File: src/rtl/uart_pkg.sv
// UART shared definitions: frame-level constants, FSM state encoding, baud divisor helper.
// Latency: n/a (compile-time definitions only).
// Backpressure: n/a.
//
// Contents:
//   uart_state_t       transmit FSM states (IDLE, LOAD, START, DATA, STOP)
//   START_BIT/STOP_BIT line levels for the framing bits
//   DATA_BITS          payload bits per frame
//   calc_clks_per_bit  clock cycles per line bit (truncating division)
package uart_pkg;

    typedef enum logic [2:0] {
        ST_IDLE  = 3'd0,
        ST_LOAD  = 3'd1,
        ST_START = 3'd2,
        ST_DATA  = 3'd3,
        ST_STOP  = 3'd4
    } uart_state_t;

    localparam logic START_BIT = 1'b0;
    localparam logic STOP_BIT  = 1'b1;
    localparam int   DATA_BITS = 8;

    // Truncating divide; the result must be at least 2 for the baud counter
    // to have a meaningful count range.
    function automatic int calc_clks_per_bit(input int clock_freq, input int baud_rate);
        return clock_freq / baud_rate;
    endfunction

endpackage

File: src/rtl/uart_baud_counter.sv
// Bit-period timer: counts 0..CLKS_PER_BIT-1 while enabled and wraps.
// Latency: tick is combinational, high during the last cycle of each bit period.
// Backpressure: none; clear has priority over enable.
//
// Ports:
//   clk, rst        clock, async active-low reset
//   clear           restart the period at count 0
//   enable          advance the count
//   tick            one-cycle pulse at count CLKS_PER_BIT-1
module uart_baud_counter #(
    parameter int CLKS_PER_BIT = 1085
) (
    input  logic clk,
    input  logic rst,
    input  logic clear,
    input  logic enable,
    output logic tick
);

    localparam int CW = (CLKS_PER_BIT > 1) ? $clog2(CLKS_PER_BIT) : 1;
    localparam logic [CW-1:0] LAST = CW'(CLKS_PER_BIT - 1);

    logic [CW-1:0] r_count;

    assign tick = enable && (r_count == LAST);

    always_ff @(posedge clk or negedge rst) begin
        if (!rst) begin
            r_count <= '0;
        end else if (clear) begin
            r_count <= '0;
        end else if (enable) begin
            r_count <= (r_count == LAST) ? '0 : r_count + 1'b1;
        end
    end

endmodule

File: src/rtl/fifo_uart_tx.sv
// Drains bytes from a FIFO read port and serialises them as 8N1 UART frames.
// Latency: start bit begins 2 edges after the pop request; frame is 10 bit periods.
// Backpressure: pops only when idle and non-empty; FIFO holds bytes while a frame is on the line.
//
// Ports:
//   clk, rst                      clock, async active-low reset
//   fifo_empty, fifo_dout         upstream FIFO status and read data
//   fifo_rd_en                    upstream FIFO pop (combinational)
//   serial_out                    TX line, idles high
//   busy                          high from the pop until the stop bit ends
module fifo_uart_tx
    import uart_pkg::*;
#(
    parameter int CLOCK_FREQ = 125_000_000,
    parameter int BAUD_RATE  = 115_200,
    parameter int WIDTH      = 8
) (
    input  logic             clk,
    input  logic             rst,
    input  logic             fifo_empty,
    input  logic [WIDTH-1:0] fifo_dout,
    output logic             fifo_rd_en,
    output logic             serial_out,
    output logic             busy
);

    localparam int CLKS_PER_BIT = calc_clks_per_bit(CLOCK_FREQ, BAUD_RATE);
    localparam logic [2:0] LAST_BIT = 3'(DATA_BITS - 1);

    uart_state_t r_state;
    logic [7:0]  r_shift;
    logic [2:0]  r_bit_idx;
    logic        r_serial;
    logic        r_busy;

    logic        w_tick;
    logic        w_baud_clear;
    logic        w_baud_en;
    logic        w_dout_unused;

    // Only the low byte is serialised; upper entry bits are don't-care.
    assign w_dout_unused = ^fifo_dout;

    // Gated by rst so no pop can be issued while the block is held in reset.
    assign fifo_rd_en = rst && (r_state == ST_IDLE) && !fifo_empty;

    assign serial_out = r_serial;
    assign busy       = r_busy;

    assign w_baud_clear = (r_state == ST_LOAD);
    assign w_baud_en    = (r_state == ST_START) || (r_state == ST_DATA) ||
                          (r_state == ST_STOP);

    uart_baud_counter #(
        .CLKS_PER_BIT (CLKS_PER_BIT)
    ) u_baud (
        .clk    (clk),
        .rst    (rst),
        .clear  (w_baud_clear),
        .enable (w_baud_en),
        .tick   (w_tick)
    );

    // serial_out is registered alongside the state, so each transition also
    // loads the line level of the bit that the new state drives.
    always_ff @(posedge clk or negedge rst) begin
        if (!rst) begin
            r_state   <= ST_IDLE;
            r_shift   <= '0;
            r_bit_idx <= '0;
            r_serial  <= STOP_BIT;
            r_busy    <= 1'b0;
        end else begin
            case (r_state)
                ST_IDLE: begin
                    r_serial <= STOP_BIT;
                    if (!fifo_empty) begin
                        r_state <= ST_LOAD;
                        r_busy  <= 1'b1;
                    end
                end
                ST_LOAD: begin
                    // FIFO read data is valid this cycle (registered read port).
                    r_shift   <= fifo_dout[7:0];
                    r_bit_idx <= '0;
                    r_serial  <= START_BIT;
                    r_state   <= ST_START;
                end
                ST_START: begin
                    if (w_tick) begin
                        r_serial <= r_shift[0];
                        r_state  <= ST_DATA;
                    end
                end
                ST_DATA: begin
                    if (w_tick) begin
                        r_shift <= r_shift >> 1;
                        if (r_bit_idx == LAST_BIT) begin
                            r_serial <= STOP_BIT;
                            r_state  <= ST_STOP;
                        end else begin
                            // Next bit is the one about to be shifted into position 0.
                            r_serial  <= r_shift[1];
                            r_bit_idx <= r_bit_idx + 1'b1;
                        end
                    end
                end
                ST_STOP: begin
                    if (w_tick) begin
                        r_serial <= STOP_BIT;
                        r_state  <= ST_IDLE;
                        r_busy   <= 1'b0;
                    end
                end
                default: begin
                    r_serial <= STOP_BIT;
                    r_state  <= ST_IDLE;
                    r_busy   <= 1'b0;
                end
            endcase
        end
    end

endmodule

File: config.mk
export PLATFORM = asap7
export DESIGN_NAME = fifo_uart_tx
export DESIGN_NICKNAME = d
export VERILOG_FILES = /design/src/rtl/uart_pkg.sv /design/src/rtl/uart_baud_counter.sv /design/src/rtl/fifo_uart_tx.sv
export SDC_FILE = /design/constraint.sdc
export NUM_CORES = 1
export LEC_CHECK = 0
export BUFFER_PORTS_ARGS = -buffer_cell BUFx2_ASAP7_75t_R
export CORE_AREA = 1 1 5.6 10.3
export CORNER = WC
export DETAILED_ROUTE_END_ITERATION = 8
export DIE_AREA = 0 0 6.6 11.3
export GPL_TIMING_DRIVEN = 0
export PLACE_DENSITY = 0.83
export RECOVER_POWER = 50
export SLEW_MARGIN = 25
export SYNTH_ARGS = -nofsm -noshare
export SYNTH_HDL_FRONTEND = slang
export SYNTH_SLANG_ARGS = --single-unit
File: constraint.sdc
# times in ps, capacitances in fF
create_clock -name clk -period 873 [get_ports clk]
set_input_delay 130.95 -clock clk [delete_from_list [all_inputs] [get_ports clk]]
set_output_delay 130.95 -clock clk [all_outputs]
set_load 2 [all_outputs]
File: asap7_excerpts/config.mk
# From asap7/config.mk (excerpt)
# A value set with ?= is a default, which the design's own settings replace.
export DONT_USE_CELLS          = *x1p*_ASAP7* *xp*_ASAP7*
export DONT_USE_CELLS          += SDF* ICG*
export IO_PLACER_H             ?= M4
export IO_PLACER_V             ?= M5
export PLACE_DENSITY ?= 0.60
export MIN_ROUTING_LAYER       ?= M2
export MIN_CLK_ROUTING_LAYER   ?= M4
export MAX_ROUTING_LAYER       ?= M7
File: asap7_excerpts/tech.lef
# From asap7/lef/asap7_tech_1x_201209.lef (excerpt)
LAYER M1
  TYPE ROUTING ;
  DIRECTION VERTICAL ;
  PITCH 0.036 ;
  WIDTH 0.018 ;
END M1
LAYER M2
  TYPE ROUTING ;
  DIRECTION HORIZONTAL ;
  WIDTH 0.018 ;
  PITCH 0.045 0.036 ;
END M2
LAYER M3
  TYPE ROUTING ;
  DIRECTION VERTICAL ;
  PITCH 0.036 ;
  WIDTH 0.018 ;
END M3
LAYER M4
  TYPE ROUTING ;
  DIRECTION HORIZONTAL ;
  PITCH 0.048 ;
  WIDTH 0.024 ;
END M4
LAYER M5
  TYPE ROUTING ;
  DIRECTION VERTICAL ;
  PITCH 0.048 ;
  WIDTH 0.024 ;
END M5
LAYER M6
  TYPE ROUTING ;
  DIRECTION HORIZONTAL ;
  PITCH 0.064 ;
  WIDTH 0.032 ;
END M6
LAYER M7
  TYPE ROUTING ;
  DIRECTION VERTICAL ;
  PITCH 0.064 ;
  WIDTH 0.032 ;
  TYPE ROUTING ;
  DIRECTION VERTICAL ;
END M7
# From asap7/lef/asap7sc7p5t_28_R_1x_220121a.lef (excerpt)
SITE asap7sc7p5t
  CLASS CORE ;
  SIZE 0.054 BY 0.270 ;
END asap7sc7p5t
File: asap7_excerpts/setRC.tcl
# From asap7/setRC.tcl (excerpt)
# kohm/um and fF/um, for estimates until the routed wires are extracted.
set_layer_rc -layer M2 -resistance 4.62311E-02 -capacitance 1.84542E-01
set_layer_rc -layer M3 -resistance 3.63251E-02 -capacitance 1.53955E-01
set_layer_rc -layer M4 -resistance 2.03083E-02 -capacitance 1.89434E-01
set_layer_rc -layer M5 -resistance 1.93005E-02 -capacitance 1.71593E-01
set_layer_rc -layer M6 -resistance 1.18619E-02 -capacitance 1.76146E-01
set_layer_rc -layer M7 -resistance 1.25311E-02 -capacitance 1.47030E-01
set_wire_rc -signal -resistance 3.23151E-02 -capacitance 1.73323E-01
set_wire_rc -clock -resistance 5.13971E-02 -capacitance 1.44549E-01
File: asap7_excerpts/cells.lib
/* An excerpt, not the whole library; the values are those that the flow read. It holds, for a
   selection of cell families, the type with the most instances after synthesis of the first run.
   Some cells of the worst setup path after synthesis of the first run are included. Delay tables
   are given for some arcs of that path. Where several tables fit an arc's edges, the slowest sets
   its delay; tables that set no delay on this path are left out. Units and nominal conditions, the
   same in each file, are given once. Everything else is left out. */
/* asap7/lib/NLDM/asap7sc7p5t_AO_RVT_SS_nldm_211120.lib.gz */
library (asap7sc7p5t_AO_RVT_SS_nldm_211120) {
  delay_model : table_lookup;
  capacitive_load_unit (1,ff);
  leakage_power_unit : "1pW";
  time_unit : "1ps";
  voltage_unit : "1V";
  nom_temperature : 100;
  nom_voltage : 0.63;
  operating_conditions (PVT_0P63V_100C) {
    process : 1;
    temperature : 100;
    voltage : 0.63;
  }
  lu_table_template (delay_template_7x7_x1) {
    variable_1 : input_net_transition;
    variable_2 : total_output_net_capacitance;
  }
  cell (AO21x1_ASAP7_75t_R) {
    area : 0.08748;
    leakage_power () {
      value : 1595.57;
    }
    pin (Y) {
      direction : output;
      function : "(A1 * A2) + (B)";
      max_capacitance : 46.08;
      timing () {
        related_pin : "A2";
        timing_sense : positive_unate;
        timing_type : combinational;
        cell_fall (delay_template_7x7_x1) {
          index_1 ("5, 10, 20, 40, 80, 160, 320");
          index_2 ("0.72, 1.44, 2.88, 5.76, 11.52, 23.04, 46.08");
          values ( \
            "28.6796, 33.2512, 41.1163, 55.5401, 83.5719, 139.281, 250.574", \
            "29.8134, 34.3991, 42.2846, 56.7174, 84.7505, 140.468, 251.76", \
            "32.7014, 37.2763, 45.1823, 59.6192, 87.6683, 143.397, 254.684", \
            "38.4522, 42.9665, 50.8931, 65.2625, 93.3159, 149.058, 260.358", \
            "46.2973, 51.1757, 59.4184, 74.1947, 102.324, 158.032, 269.329", \
            "57.0604, 62.2124, 70.5925, 85.4702, 114.114, 170.025, 281.293", \
            "71.4606, 76.9944, 85.8811, 101.054, 129.435, 185.429, 296.743" \
          );
        }
      }
    }
    pin (A1) {
      direction : input;
      capacitance : 0.514506;
    }
    pin (A2) {
      direction : input;
      capacitance : 0.528252;
    }
    pin (B) {
      direction : input;
      capacitance : 0.529141;
    }
  }
}
/* asap7/lib/NLDM/asap7sc7p5t_INVBUF_RVT_SS_nldm_220122.lib.gz */
library (asap7sc7p5t_INVBUF_RVT_SS_nldm_211120) {
  lu_table_template (delay_template_7x7_x1) {
    variable_1 : input_net_transition;
    variable_2 : total_output_net_capacitance;
  }
  cell (BUFx6f_ASAP7_75t_R) {
    area : 0.1458;
    pin (Y) {
      direction : output;
      function : "A";
      max_capacitance : 184.32;
      timing () {
        related_pin : "A";
        timing_sense : positive_unate;
        timing_type : combinational;
        cell_fall (delay_template_7x7_x1) {
          index_1 ("5, 10, 20, 40, 80, 160, 320");
          index_2 ("2.88, 5.76, 11.52, 23.04, 46.08, 92.16, 184.32");
          values ( \
            "23.4347, 26.8166, 32.4494, 42.4492, 61.4884, 99.0754, 174.014", \
            "25.3251, 28.6431, 34.2268, 44.2316, 63.2571, 100.827, 175.808", \
            "28.8082, 32.1925, 37.8381, 47.8333, 66.8814, 104.484, 179.415", \
            "35.6888, 39.0962, 44.7122, 54.6717, 73.7153, 111.175, 186.126", \
            "45.8207, 49.4843, 55.4354, 65.6246, 84.6795, 122.125, 197.015", \
            "59.1864, 63.2342, 69.599, 80.1976, 99.4632, 136.81, 211.456", \
            "76.2117, 80.7925, 87.8708, 99.0524, 118.571, 156.154, 230.7" \
          );
        }
      }
    }
    pin (A) {
      direction : input;
      capacitance : 1.11924;
    }
  }
  cell (INVx1_ASAP7_75t_R) {
    area : 0.04374;
    leakage_power () {
      value : 707.158;
    }
    pin (Y) {
      direction : output;
      function : "!A";
      max_capacitance : 46.08;
    }
    pin (A) {
      direction : input;
      capacitance : 0.578766;
    }
  }
}
/* asap7/lib/NLDM/asap7sc7p5t_OA_RVT_SS_nldm_211120.lib.gz */
library (asap7sc7p5t_OA_RVT_SS_nldm_211120) {
  lu_table_template (delay_template_7x7_x1) {
    variable_1 : input_net_transition;
    variable_2 : total_output_net_capacitance;
  }
  cell (OA21x2_ASAP7_75t_R) {
    area : 0.10206;
    leakage_power () {
      value : 2495.68;
    }
    pin (Y) {
      direction : output;
      function : "(A1 * B) + (A2 * B)";
      max_capacitance : 92.16;
      timing () {
        related_pin : "B";
        timing_sense : positive_unate;
        timing_type : combinational;
        when : "(A1 * !A2)";
        cell_rise (delay_template_7x7_x1) {
          index_1 ("5, 10, 20, 40, 80, 160, 320");
          index_2 ("1.44, 2.88, 5.76, 11.52, 23.04, 46.08, 92.16");
          values ( \
            "31.3748, 37.1879, 47.3201, 66.2706, 103.404, 177.302, 324.842", \
            "32.7354, 38.5181, 48.6489, 67.6206, 104.745, 178.646, 326.18", \
            "35.238, 41.0318, 51.1656, 70.1338, 107.277, 181.18, 328.713", \
            "40.1875, 45.9779, 56.11, 75.0625, 112.223, 186.125, 333.661", \
            "48.4416, 54.4008, 64.7197, 83.7389, 120.904, 194.813, 342.381", \
            "60.4605, 66.692, 77.1917, 96.3661, 133.995, 207.638, 355.171", \
            "77.876, 84.6309, 95.6108, 115.022, 152.373, 226.569, 374.313" \
          );
        }
      }
    }
    pin (A1) {
      direction : input;
      capacitance : 0.513005;
    }
    pin (A2) {
      direction : input;
      capacitance : 0.542924;
    }
    pin (B) {
      direction : input;
      capacitance : 0.531608;
    }
  }
}
/* asap7/lib/NLDM/asap7sc7p5t_SEQ_RVT_SS_nldm_220123.lib */
library (asap7sc7p5t_SEQ_RVT_SS_nldm_220123) {
  cell (DFFASRHQNx1_ASAP7_75t_R) {
    area : 0.37908;
    leakage_power () {
      value : 4004.39;
    }
    pin (QN) {
      direction : output;
      function : "IQN";
      max_capacitance : 46.08;
    }
    pin (CLK) {
      direction : input;
      capacitance : 0.433982;
    }
    pin (D) {
      direction : input;
      capacitance : 0.527811;
    }
    pin (RESETN) {
      direction : input;
      capacitance : 0.704025;
    }
    pin (SETN) {
      direction : input;
      capacitance : 1.02641;
    }
    ff (IQN,IQNN) {
      clear : "!SETN";
      clocked_on : "CLK";
      next_state : "!D";
      preset : "!RESETN";
    }
  }
}
/* asap7/lib/NLDM/asap7sc7p5t_SIMPLE_RVT_SS_nldm_211120.lib.gz */
library (asap7sc7p5t_SIMPLE_RVT_SS_nldm_211120) {
  cell (NAND2x1_ASAP7_75t_R) {
    area : 0.08748;
    leakage_power () {
      value : 1019.9;
    }
    pin (Y) {
      direction : output;
      function : "(!A) + (!B)";
      max_capacitance : 46.08;
    }
    pin (A) {
      direction : input;
      capacitance : 0.924899;
    }
    pin (B) {
      direction : input;
      capacitance : 0.924444;
    }
  }
}
* Use of the excerpt's cells after synthesis of the first run
** Cells by type
- DFFASRHQNx1 :: count 27, area of all instances 10.235 um2
- AO21x1 :: count 22, area of all instances 1.925 um2
- OA21x2 :: count 13, area of all instances 1.327 um2
- INVx1 :: count 13, area of all instances 0.569 um2
- NAND2x1 :: count 12, area of all instances 1.050 um2
- BUFx6f :: count 2, area of all instances 0.292 um2
- types not in the excerpt (25) :: count 73, area of all instances 7.932 um2
- total :: count 162, area of all instances 23.328 um2

* Worst setup path after synthesis of the first run, arc by arc
OpenSTA, ideal clock, no wires.
** Launch
- Path type :: register to register
- Clock arrival at the launching flip-flop :: 0.0 ps
** Arcs
- DFFASRHQNx1 :: arc CLK -> QN, edge in and out rise -> fall, input slew 0.0 ps, fanout 5, load 3.24 fF, arc delay 104.6 ps, arrival at the output 104.6 ps
- OR4x1 :: arc B -> Y, edge in and out fall -> fall, input slew 63.4 ps, fanout 2, load 0.95 fF, arc delay 66.8 ps, arrival at the output 171.4 ps
- OR5x1 :: arc D -> Y, edge in and out fall -> fall, input slew 25.6 ps, fanout 1, load 1.12 fF, arc delay 77.5 ps, arrival at the output 248.9 ps
- BUFx6f :: arc A -> Y, edge in and out fall -> fall, input slew 30.6 ps, fanout 10, load 5.37 fF, arc delay 35.4 ps, arrival at the output 284.3 ps
- AO21x1 :: arc A2 -> Y, edge in and out fall -> fall, input slew 16.7 ps, fanout 1, load 1.12 fF, arc delay 34.3 ps, arrival at the output 318.5 ps
- BUFx6f :: arc A -> Y, edge in and out fall -> fall, input slew 19.4 ps, fanout 8, load 8.11 fF, arc delay 34.3 ps, arrival at the output 352.8 ps
- BUFx12f :: arc A -> Y, edge in and out fall -> fall, input slew 20.9 ps, fanout 10, load 5.97 fF, arc delay 29.5 ps, arrival at the output 382.3 ps
- NAND2x1 :: arc B -> Y, edge in and out fall -> rise, input slew 13.0 ps, fanout 1, load 0.53 fF, arc delay 13.8 ps, arrival at the output 396.1 ps
- OA21x2 :: arc B -> Y, edge in and out rise -> rise, input slew 27.7 ps, fanout 1, load 0.53 fF, arc delay 33.5 ps, arrival at the output 429.5 ps
** At the end point
- Arrival time :: 429.5 ps
- Required time :: 839.0 ps
- Path slack :: 409.5 ps

==> metrics.md, run 1 <==
| Metric | Value |
|---|---|
| DRT Pass-1 Iters | 4 |
| Power, Total | approximately 0.000092 W |
| Routed vias/inst | 5.71 |
| Sequential Power Share | 47.1% |
| Crit Reg-Reg Startpoint | u_baud.r_count[2] |
| Leading post-synthesis cells by cell area | DFFASRHQNx1 44%, AO21x1 8.3%, OA21x2 5.7% |
| H-tree depth | 1 |
| Synth area leader | DFFASRHQNx1 |
| Mapped cell area | 23.3 um^2 |
| Flop2flop setup slack | 377 ps |
| RSZ-0062 raised after global routing | no |
| Die Span X | 6.60 um |
| Drt drc | 0 |
| # clock sinks | 27 |
| Antenna diodes | 0 |
| Max-cap violations | 0 |
| Initial core utilization | a little under three fifths |
| Synth warnings | 1 |
| CP bufs+invs | 2 |
| CP Class | register to output port |
| Clk_skew | 8.02 ps |
| Static leakage | 288 nW |
| Setup TNS Final | 0 ps |
| CP endpoint kind | output port |
| Final Hold Viols | 0 |
| Switching share of power | between 30% and 40% |
| Postcts setup bufs | 0 |
| CP max FO | 6 |
| Row count | 34 |
| Core ar. | 41.6 um^2 |
| Part of the power in combinational logic | approximately two fifths |
| Hold Path Class | input port to async pin |
| Die area | 74.6 um^2 |
| Number of port buffers | 13 |
| Crit-path leading delay family | flip-flops |
| Cell Int Power | 0.0000602 W |
| Largest net degree at the start of global routing | 29 |
| PwrDens | 3320 nW/um^2 |
| Min cycle time layout | 507 ps |
| Die Ht | ~11 um |
| R2r worst-path depth | 8 |
| Post_cts resized | 0 |
| Sequential fraction of the synthesis area | 43.9% |
| Root Driver | BUFx2 |
| Vias in the first global route | approximately 1500 |
| Final slew viol count | 0 |
| Clock Power Share | 12.5% |
| FF+latch count, synth | 27 |
| Post-CTS Hold Buffers | 0 |
| Period utilization | 58.1% |
| Clock Tree Buf Depth | 2 |
| CP max-delay cell | DFFASRHQNx1 |
| GPL Wtd Cong | 0.512 |
| First-pass GRT wire length | 629 um |
| Pre-CTS WS | 391 ps |
| CTS tree | built |
| Worst Path Required | 742 ps |
| Post-DP HPWL | 276 um |
| Arrival time at the worst endpoint | 376 ps |
| Util after Layout | 66.5% |
| Syn Area/Cell | 0.144 um^2 |
| WL final | roughly 360 um |
| Share of layout cells above drive strength 1 | a little over a quarter |
| Net Switching | 0.0000315 W |
| Worst slew pin tran | between 150 and 200 ps |
| Max-slew headroom | 42.6% |
| Share of the synthesized area in the top cell type | 43.9% |
| Iteration-0 DRC Markers | 20 |
| PnR worst setup slack | 366 ps |
| Total track usage | 6.43% |
| Crit-path cells | NAND2x1, INVx1, AND4x1, BUFx2 |
| Cells after Synth | 162 |
| F_max | around 2.0 GHz |
| Peak supply drop | 0.00156 V |
| Number of routed nets with antenna violations | 0 |
| Vias | 1559 |
| CTS Buf Count | 3 |
| Synth cell types | 31 |
| Post-synthesis to final-layout area growth | 18.7% |
| Final nets | around 220 |
| Outcome | completed |
| Setup violators final | 0 |
| DR WL/cell | 1.32 um |
| R2R Path End | r_shift[6] |
| GR Overflow Total | 0 |
| I/O pin cnt | 14 |
| Clk pin slew, worst setup/hold paths | about 65 ps |
| Clock Latency Late Sink | between 70 and 80 ps |
| Slowest cell delay on critical path | 133 ps |
| Crit start category | register |
-- logic make-up after synthesis --
group / Yosys count / synth area share [%]
compound gates: 50 / 21.9
xor+xnor: 5 / 3.44
buf+inv: 24 / 8.38
flops: 27 / 43.9
other cells: 1 / 0.188
simple gates: 55 / 22.2
-- Yosys cell counts --
master       number
AND2x2            3
AND3x1            8
AND4x1            2
AO21x1           22
AO32x1            2
AOI211x1          1
AOI21x1           2
AOI22x1           2
BUFx12f           1
BUFx2             5
BUFx5             1
BUFx6f            2
BUFx8             2
DFFASRHQNx1      27
INVx1            13
NAND2x1          12
NAND3x1           1
NOR2x1            9
OA211x2           1
OA21x2           13
OAI21x1           7
OR2x2             1
OR2x4             2
OR3x1             9
OR4x1             4
OR4x2             1
OR5x1             1
OR5x2             2
TIEHIx1           1
XNOR2x2           2
XOR2x2            3
-- sequential cells by signal, indices dropped and copies added, names as in the netlist --
signal          cells
r_state             3
u_baud.r_count     11
serial_out          1
r_shift             8
busy                1
r_bit_idx           3
-- worst register-to-register path, stage by stage (launching register included) --
cell,delay [ps]
DFFASRHQNx1,129
OR4x1,70
OR5x1,80
BUFx6f,37
AO21x1,37
BUFx6f,35
BUFx12f,32
NAND2x1,15
OA21x2,35
-- area by class of cell --
class / instances / area (um^2)
fillers: 220 / 14.0
multi-input cells: 110 / 11.1
flip-flops and latches: 27 / 10.2
well taps: 68 / 1.98
plain buffers: 11 / 1.39
tie cells: 27 / 1.18
repair buffers: 13 / 0.948
inverters: 13 / 0.569
clock buffers: 4 / 0.292
-- power groups by stage --
stage | Combinational [W] | Sequential [W] | Clock (W)
after floorplan | 0.0000332 | 0.0000430 | 0
after global placement | 0.0000365 | 0.0000438 | 0
after detailed placement | 0.0000369 | 0.0000441 | 0
after CTS | 0.0000372 | 0.0000433 | 0.0000118
after global routing | 0.0000389 | 0.0000440 | 0.0000124
final | 0.0000372 | 0.0000433 | 0.0000115
-- placed cells by master (no fill, tap or decap), drive strengths merged --
master      n
BUF        28
DFFASRHQN  27
TIEHI      27
AO21       22
INV        13
OA21       13
NAND2      12
OR3         9
NOR2        9
AND3        8
OAI21       7
OR4         5
XOR2        3
AND2        3
OR2         3
OR5         3
AND4        2
AO32        2
XNOR2       2
AOI21       2
AOI22       2
NAND3       1
AOI211      1
OA211       1
-- per-layer routing --
layer | part of all wire (%) | vias to the layer above | global-route usage, % | wire, um
M5 | 3.0 | 0 | 2.07 | 11
M7 | 0 | - | 0 | 0
M6 | 0 | 0 | 0 | 0
M1 | - | 618 | - | -
M3 | 55 | 70 | 13.8 | 200
M4 | 6.6 | 13 | 1.27 | 24
M2 | 35 | 858 | 14.1 | 125
-- stage by stage --
step	instances	hold slack (ps)	area [um^2]
5_1_grt	273	75.6	27.7
4_1_cts	273	76.6	27.7
2_1_floorplan	188	80.7	24.5
3_5_place_dp	269	84.5	27.4
6_report	273	78.1	27.7
3_3_place_gp	269	84.0	27.4
-- worst max-delay path by stage --
stage                                  from  cells past startpoint                end
after floorplan           u_baud.r_count[2]                      8         r_shift[5]
after global placement    u_baud.r_count[2]                      8         r_shift[6]
after detailed placement         r_state[0]                      5  u_baud.r_count[4]
after CTS                        r_state[0]                      4         fifo_rd_en
after global routing             r_state[0]                      4         fifo_rd_en
final                            r_state[0]                      4         fifo_rd_en
Note: power is estimated with default switching activity, not from simulation.
==> inputs of run 2 (changes only) <==
--- a/config.mk
+++ b/config.mk
@@ -6,12 +6,12 @@
 export NUM_CORES = 1
 export LEC_CHECK = 0
 export BUFFER_PORTS_ARGS = -buffer_cell BUFx2_ASAP7_75t_R
-export CORE_AREA = 1 1 5.6 10.3
+export CORE_AREA = 1 1 5.8 10.6
 export CORNER = WC
 export DETAILED_ROUTE_END_ITERATION = 8
-export DIE_AREA = 0 0 6.6 11.3
+export DIE_AREA = 0 0 6.8 11.6
 export GPL_TIMING_DRIVEN = 0
-export PLACE_DENSITY = 0.83
+export PLACE_DENSITY = 0.82
 export RECOVER_POWER = 50
 export SLEW_MARGIN = 25
 export SYNTH_ARGS = -nofsm -noshare
==> constraint.sdc (replaced) <==
# times in ps, capacitances in fF
create_clock -name clk -period 435 [get_ports clk]
set_input_delay 65.25 -clock clk [delete_from_list [all_inputs] [get_ports clk]]
set_output_delay 65.25 -clock clk [all_outputs]
set_load 2 [all_outputs]
==> metrics.md, run 2 (synthesis results as in run 1) <==
| Metric | Value |
|---|---|
| Final slew viol count | 0 |
| CTS tree | built |
| Flop2flop setup slack | -6 ps |
| Most frequent cells in the layout | 31 x BUFx2, 27 x DFFASRHQNx1, 27 x TIEHIx1 |
| Setup TNS Final | -12.3 ps |
| Max-cap violations | 0 |
| Tightest hold margin | 10.2 ps |
| R2r worst-path depth | 7 |
| Peak supply drop | 0.00252 V |
| Max-slew headroom | 40.7% |
| Total track usage | slightly below 7% |
| Number of flip-flops under the largest register name | 11 |
| Iteration-0 DRC Markers | 4 |
| PwrDens | 6740 nW/um^2 |
| Inst Count DP | 271 |
| Root Driver | BUFx2 |
| Arrival time at the worst endpoint | 493 ps |
| Vias | 1638 |
| # clock sinks | 27 |
| GR Overflow Total | 0 |
| Failing checks | setup timing |
| Die Span X | 6.80 um |
| RSZ-0062 raised after global routing | yes |
| Reg with most FFs | u_baud.r_count |
| H-tree depth | 1 |
| Largest net degree at the start of global routing | 29 |
| Static leakage | 306 nW |
| Clock Latency Late Sink | between 70 and 80 ps |
| GPL Wtd Cong | 0.525 |
| Clk pin slew, worst setup/hold paths | 69 ps |
| Drt drc | 0 |
| Die area | 78.9 um^2 |
| Antenna diodes | 0 |
| Crit-path cells | BUFx8, OR3x1, BUFx2, BUFx2, NOR2x1, AO21x1, OA21x2 |
| Setup violators final | 3 |
| CP max FO | 10 |
| Routed vias/inst | 5.73 |
| Crit-path most repeated cell | BUFx2 |
| DR WL/cell | between 1 and 1.5 um |
| WL final | 411 um |
| Number of port buffers | 13 |
| Commonest non-fill, non-tap cell in the layout | BUFx2 |
| Post-DP HPWL | about 290 um |
| Post-CTS Hold Buffers | 0 |
| F_max | 2.27 GHz |
| Critical Path Stages | 7 |
| CTS Buf Count | 3 |
| DRT Pass-1 Iters | 3 |
| Worst Path Required | 487 ps |
| Final nets | 228 |
| Largest regs | u_baud.r_count (11), r_shift (8) |
| Vias in the first global route | 1636 |
| CP endpoint kind | register |
| CP Class | register to register |
| Worst slew pin tran | about 190 ps |
| Period utilization | 101% |
| Crit path from | r_state[1] |
| Clk_skew | 8.17 ps |
| PnR worst setup slack | -5.60 ps |
| Clock Tree Buf Depth | 2 |
| Min cycle time layout | 441 ps |
| Die Ht | 11.6 um |
| Row count | 35 |
| Crit-path leading delay family | buffers and inverters |
| Outcome | finished with violations |
| Final Hold Viols | 0 |
| Post-synthesis to final-layout area growth | 23.4% |
| Core ar. | 44.9 um^2 |
| CP max-delay cell | DFFASRHQNx1 |
| R2R Path End | r_shift[6] |
| CP bufs+invs | 3 |
| I/O pin cnt | 14 |
| Final Non-Filler Cells | 286 |
| Hold Path Class | input port to async pin |
| Crit Reg-Reg Startpoint | r_state[1] |
| Slowest cell delay on critical path | 122 ps |
| Crit start category | register |
| CP endpoint | r_shift[6] |
| First-pass GRT wire length | 698 um |
| Initial core utilization | roughly 52% |
| Number of routed nets with antenna violations | 0 |
| Share of layout cells above drive strength 1 | 32.9% |
run 2: metal layers:
metal,vias to the layer above,track usage [%],routed length (um)
M1,640,-,-
M6,0,0,0
M3,47,17.0,256
M5,0,1.34,6
M7,-,0,0
M4,6,1.68,19
M2,945,12.4,129
run 2: how the worst min path moves through the flow:
stage / endpoint / slack [ps] / depth (start not counted)
after floorplan: serial_out / 22 / 0
after global placement: serial_out / 85 / 1
after detailed placement: serial_out / 85 / 1
after CTS: u_baud.r_count[4] / 13 / 1
after global routing: u_baud.r_count[4] / 12 / 1
final: u_baud.r_count[3] / 10 / 1
run 2: per-stage QoR:
step                worst slack, ps  util, %  power, W  instance area, um^2
floorplan                     -16.1        -  0.000153                 24.6
global placement              -40.7     61.4  0.000163                 27.6
detailed placement            -41.8     61.4  0.000164                 27.6
CTS                           -12.5     64.1  0.000194                 28.8
global route                  -19.1     64.1  0.000201                 28.8
finish                        -5.60     64.1  0.000194                 28.8
run 2: final cells by class:
class,instances,area (um^2)
repair buffers,25,1.94
plain buffers,10,1.24
well taps,70,2.04
fillers,238,16.1
clock buffers,4,0.292
flip-flops and latches,27,10.2
multi-input cells,110,11.3
inverters,13,0.569
tie cells,27,1.18
run 2: what timing repair did:
action | 4_1_cts | 5_1_grt
setup buffers | 9 | 1
gates cloned | 2 | 0
gates resized for setup | 2 | 0
pin swaps | 2 | 3
endpoints found under the setup margin | 15 | 17
run 2: where the power goes:
part	internal, W	switching, W	leakage, nW
combinational	0.0000487	0.0000383	239
sequential	0.0000703	0.0000123	63.1
clock	0.00000733	0.0000167	3.77
total	0.000126	0.0000673	306
==> inputs of run 3 (changes only) <==
--- a/config.mk
+++ b/config.mk
@@ -11,9 +11,11 @@
 export DETAILED_ROUTE_END_ITERATION = 8
 export DIE_AREA = 0 0 6.8 11.6
 export GPL_TIMING_DRIVEN = 0
-export PLACE_DENSITY = 0.82
+export PLACE_DENSITY = 0.8
 export RECOVER_POWER = 50
 export SLEW_MARGIN = 25
 export SYNTH_ARGS = -nofsm -noshare
 export SYNTH_HDL_FRONTEND = slang
+export SYNTH_HIERARCHICAL = 1
+export SYNTH_MINIMUM_KEEP_SIZE = 0
 export SYNTH_SLANG_ARGS = --single-unit
==> metrics.md, run 3 <==
| Metric | Value |
|---|---|
| Row count | 35 |
| Worst Path Required | 486 ps |
| Share of the synthesized area in the top cell type | 44.7% |
| Die Span X | 6.80 um |
| CP endpoint kind | register |
| Largest net degree at the start of global routing | 29 |
| Failing checks | setup timing |
| Clk_skew | about 9.9 ps |
| I/O pin cnt | 14 |
| Arrival time at the worst endpoint | 520 ps |
| Power, Total | 0.000177 W |
| Final Hold Viols | 0 |
| Post-synth ARST share | 100% |
| Design area | slightly below 30 um^2 |
| Syn Area/Cell | 0.145 um^2 |
| Worst slew pin tran | 192 ps |
| Clock Tree Buf Depth | 2 |
| M4 wire len | 20 um |
| Period utilization | 108% |
| Final nets | 235 |
| GPL Wtd Cong | roughly 0.49 |
| FF+latch count, synth | 27 |
| Most frequent cells in the layout | 33 x BUFx2, 27 x DFFASRHQNx1, 27 x TIEHIx1 |
| Largest regs | u_baud/r_count (11), r_shift (8) |
| Initial core utilization | 51.0% |
| First-pass GRT wire length | 709 um |
| Setup violators final | 19 |
| PnR worst setup slack | -33.5 ps |
| Placed Area | 27.2 um^2 |
| Final slew viol count | 0 |
| RSZ-0062 raised after global routing | yes |
| Synth warnings | 33 |
| Synth cell types | 34 |
| Hold_sp | fifo_dout[7] |
| Crit start category | register |
| Static leakage | between 300 and 400 nW |
| Clock Latency Late Sink | 77 ps |
| Inst Count DP | around 270 |
| Post-synthesis to final-layout area growth | 29.8% |
| WL final | 424 um |
| Die Ht | 11.6 um |
| CP Class | register to register |
| Mapped cell area | 22.9 um^2 |
| Leading post-synthesis cells by cell area | DFFASRHQNx1 45%, OR4x1 6.2%, AOI21x1 4.6% |
| Commonest non-fill, non-tap cell in the layout | BUFx2 |
| Die area | 78.9 um^2 |
| Number of routed nets with antenna violations | 0 |
| Routed vias/inst | 5.74 |
| Hold Path Class | input port to register |
| Antenna diodes | 0 |
| Crit path from | r_state[1] |
| Peak supply drop | between 0.002 and 0.0025 V |
| Sequential fraction of the synthesis area | 44.7% |
| Ys flop type | DFFASRHQNx1 |
| Drt drc | 0 |
| Min cycle time layout | ~470 ps |
| Pre-CTS WS | -102 ps |
| Core ar. | 44.9 um^2 |
| Synth cell count leaders | 27 x DFFASRHQNx1, 19 x INVx1, 14 x OR4x1, 9 x AOI21x1 |
| Number of port buffers | 13 |
| PwrDens | 5950 nW/um^2 |
| Total track usage | 7.03% |
| Vias | 1682 |
| Outcome | finished with violations |
| Post-DP HPWL | 306 um |
| DRT Pass-1 Iters | 4 |
| Routed wl M3 | 264 um |
| Final Non-Filler Cells | 293 |
| Clk pin slew, worst setup/hold paths | 69 ps |
| Vias in the first global route | 1627 |
| CP max FO | 6 |
| GR Overflow Total | 0 |
| F_max | 2.13 GHz |
| Number of flip-flops under the largest register name | 11 |
| Max-slew headroom | 40.0% |
| # clock sinks | 27 |
| Root Driver | BUFx2 |
| M2 Wirelength | 128 um |
| CTS tree | built |
| H-tree depth | 1 |
| Crit Reg-Reg Startpoint | r_state[1] |
| Max-cap violations | 0 |
| Share of layout cells above drive strength 1 | 38.1% |
| Cells after Synth | 158 |
| Reg with most FFs | u_baud/r_count |
| CTS Buf Count | 3 |
| Setup TNS Final | -377 ps |
| Synth area leader | DFFASRHQNx1 |
| Top-count cell post-synth | DFFASRHQNx1 |
| DR WL/cell | 1.45 um |
| Iteration-0 DRC Markers | 88 |
run 3: logic make-up (layout without fill, tap and decap cells):
kind of cell / count (synthesis) / after routing / synth area share, %
other: 2 / 27 / 0.382
xor gates and xnor gates: 7 / 7 / 4.96
and+or+nand+nor: 58 / 58 / 24.7
DFF: 27 / 27 / 44.7
buffers and inverters: 30 / 70 / 8.72
AOI/OAI and AO/OA: 34 / 34 / 16.6
run 3: cell type report:
| class | instances | area [um^2] |
|---|---|---|
| plain buffers | 8 | 1.04 |
| clock buffers | 4 | 0.423 |
| fillers | 247 | 15.1 |
| inverters | 21 | 0.977 |
| multi-input cells | 99 | 10.8 |
| flip-flops and latches | 27 | 10.2 |
| well taps | 70 | 2.04 |
| tie cells | 27 | 1.18 |
| repair buffers | 37 | 3.08 |
run 3: path summary, 6_finish.rpt:
| kind | depth (start not counted) | endpoint | slack [ps] |
|---|---|---|---|
| max | 10 | r_bit_idx[1] | -33 |
| min | 2 | r_shift[7] | 8 |
| max reg2reg | 10 | r_bit_idx[1] | -33 |
| min reg2reg | 1 | r_shift[6] | 80 |
| max in group asynchronous | 1 | serial_out | 326 |
| min in group asynchronous | 1 | u_baud/r_count[5] | 10 |
run 3: layer usage:
| layer | vias to the layer above | part of all wire, % | GRT usage [%] |
|---|---|---|---|
| M1 | 650 | - | - |
| M7 | - | 0 | 0 |
| M2 | 956 | 30 | 12.5 |
| M5 | 0 | 2.6 | 2.16 |
| M6 | 0 | 0 | 0 |
| M4 | 13 | 4.7 | 1.29 |
| M3 | 63 | 62 | 17.3 |
run 3: what timing repair did:
item	in CTS	in global routing
endpoints found under the setup margin	26	24
gates resized for setup	3	6
hold buffers	0	0
setup buffers	20	4
pin swaps	7	2
run 3: worst max-delay path, stage by stage, from the launching register on:
cell and delay, ps:
DFFASRHQNx1 117, BUFx6f 39, NAND2x2 14, OAI21x1 23, AND4x1 51, AND3x2 51
OR2x2 38, NAND3x1 21, BUFx6f 34, OAI21x1 20, AND2x4 34
run 3: power by group:
part           internal [W]  leakage (nW)  total (W)  switching, W
sequential        0.0000672          64.3  0.0000797     0.0000124
clock             0.0000132          7.07  0.0000295     0.0000163
combinational     0.0000389           269  0.0000680     0.0000288
total              0.000119           341   0.000177     0.0000575
run 3: per-stage QoR:
step | hold WS (ps) | util [%]
5_1_grt | 0.0832 | 66.3
4_1_cts | 4.54 | 65.3
6_report | 8.07 | 66.3
2_1_floorplan | 22.4 | -
3_3_place_gp | 81.8 | 60.6
3_5_place_dp | 82.8 | 60.6
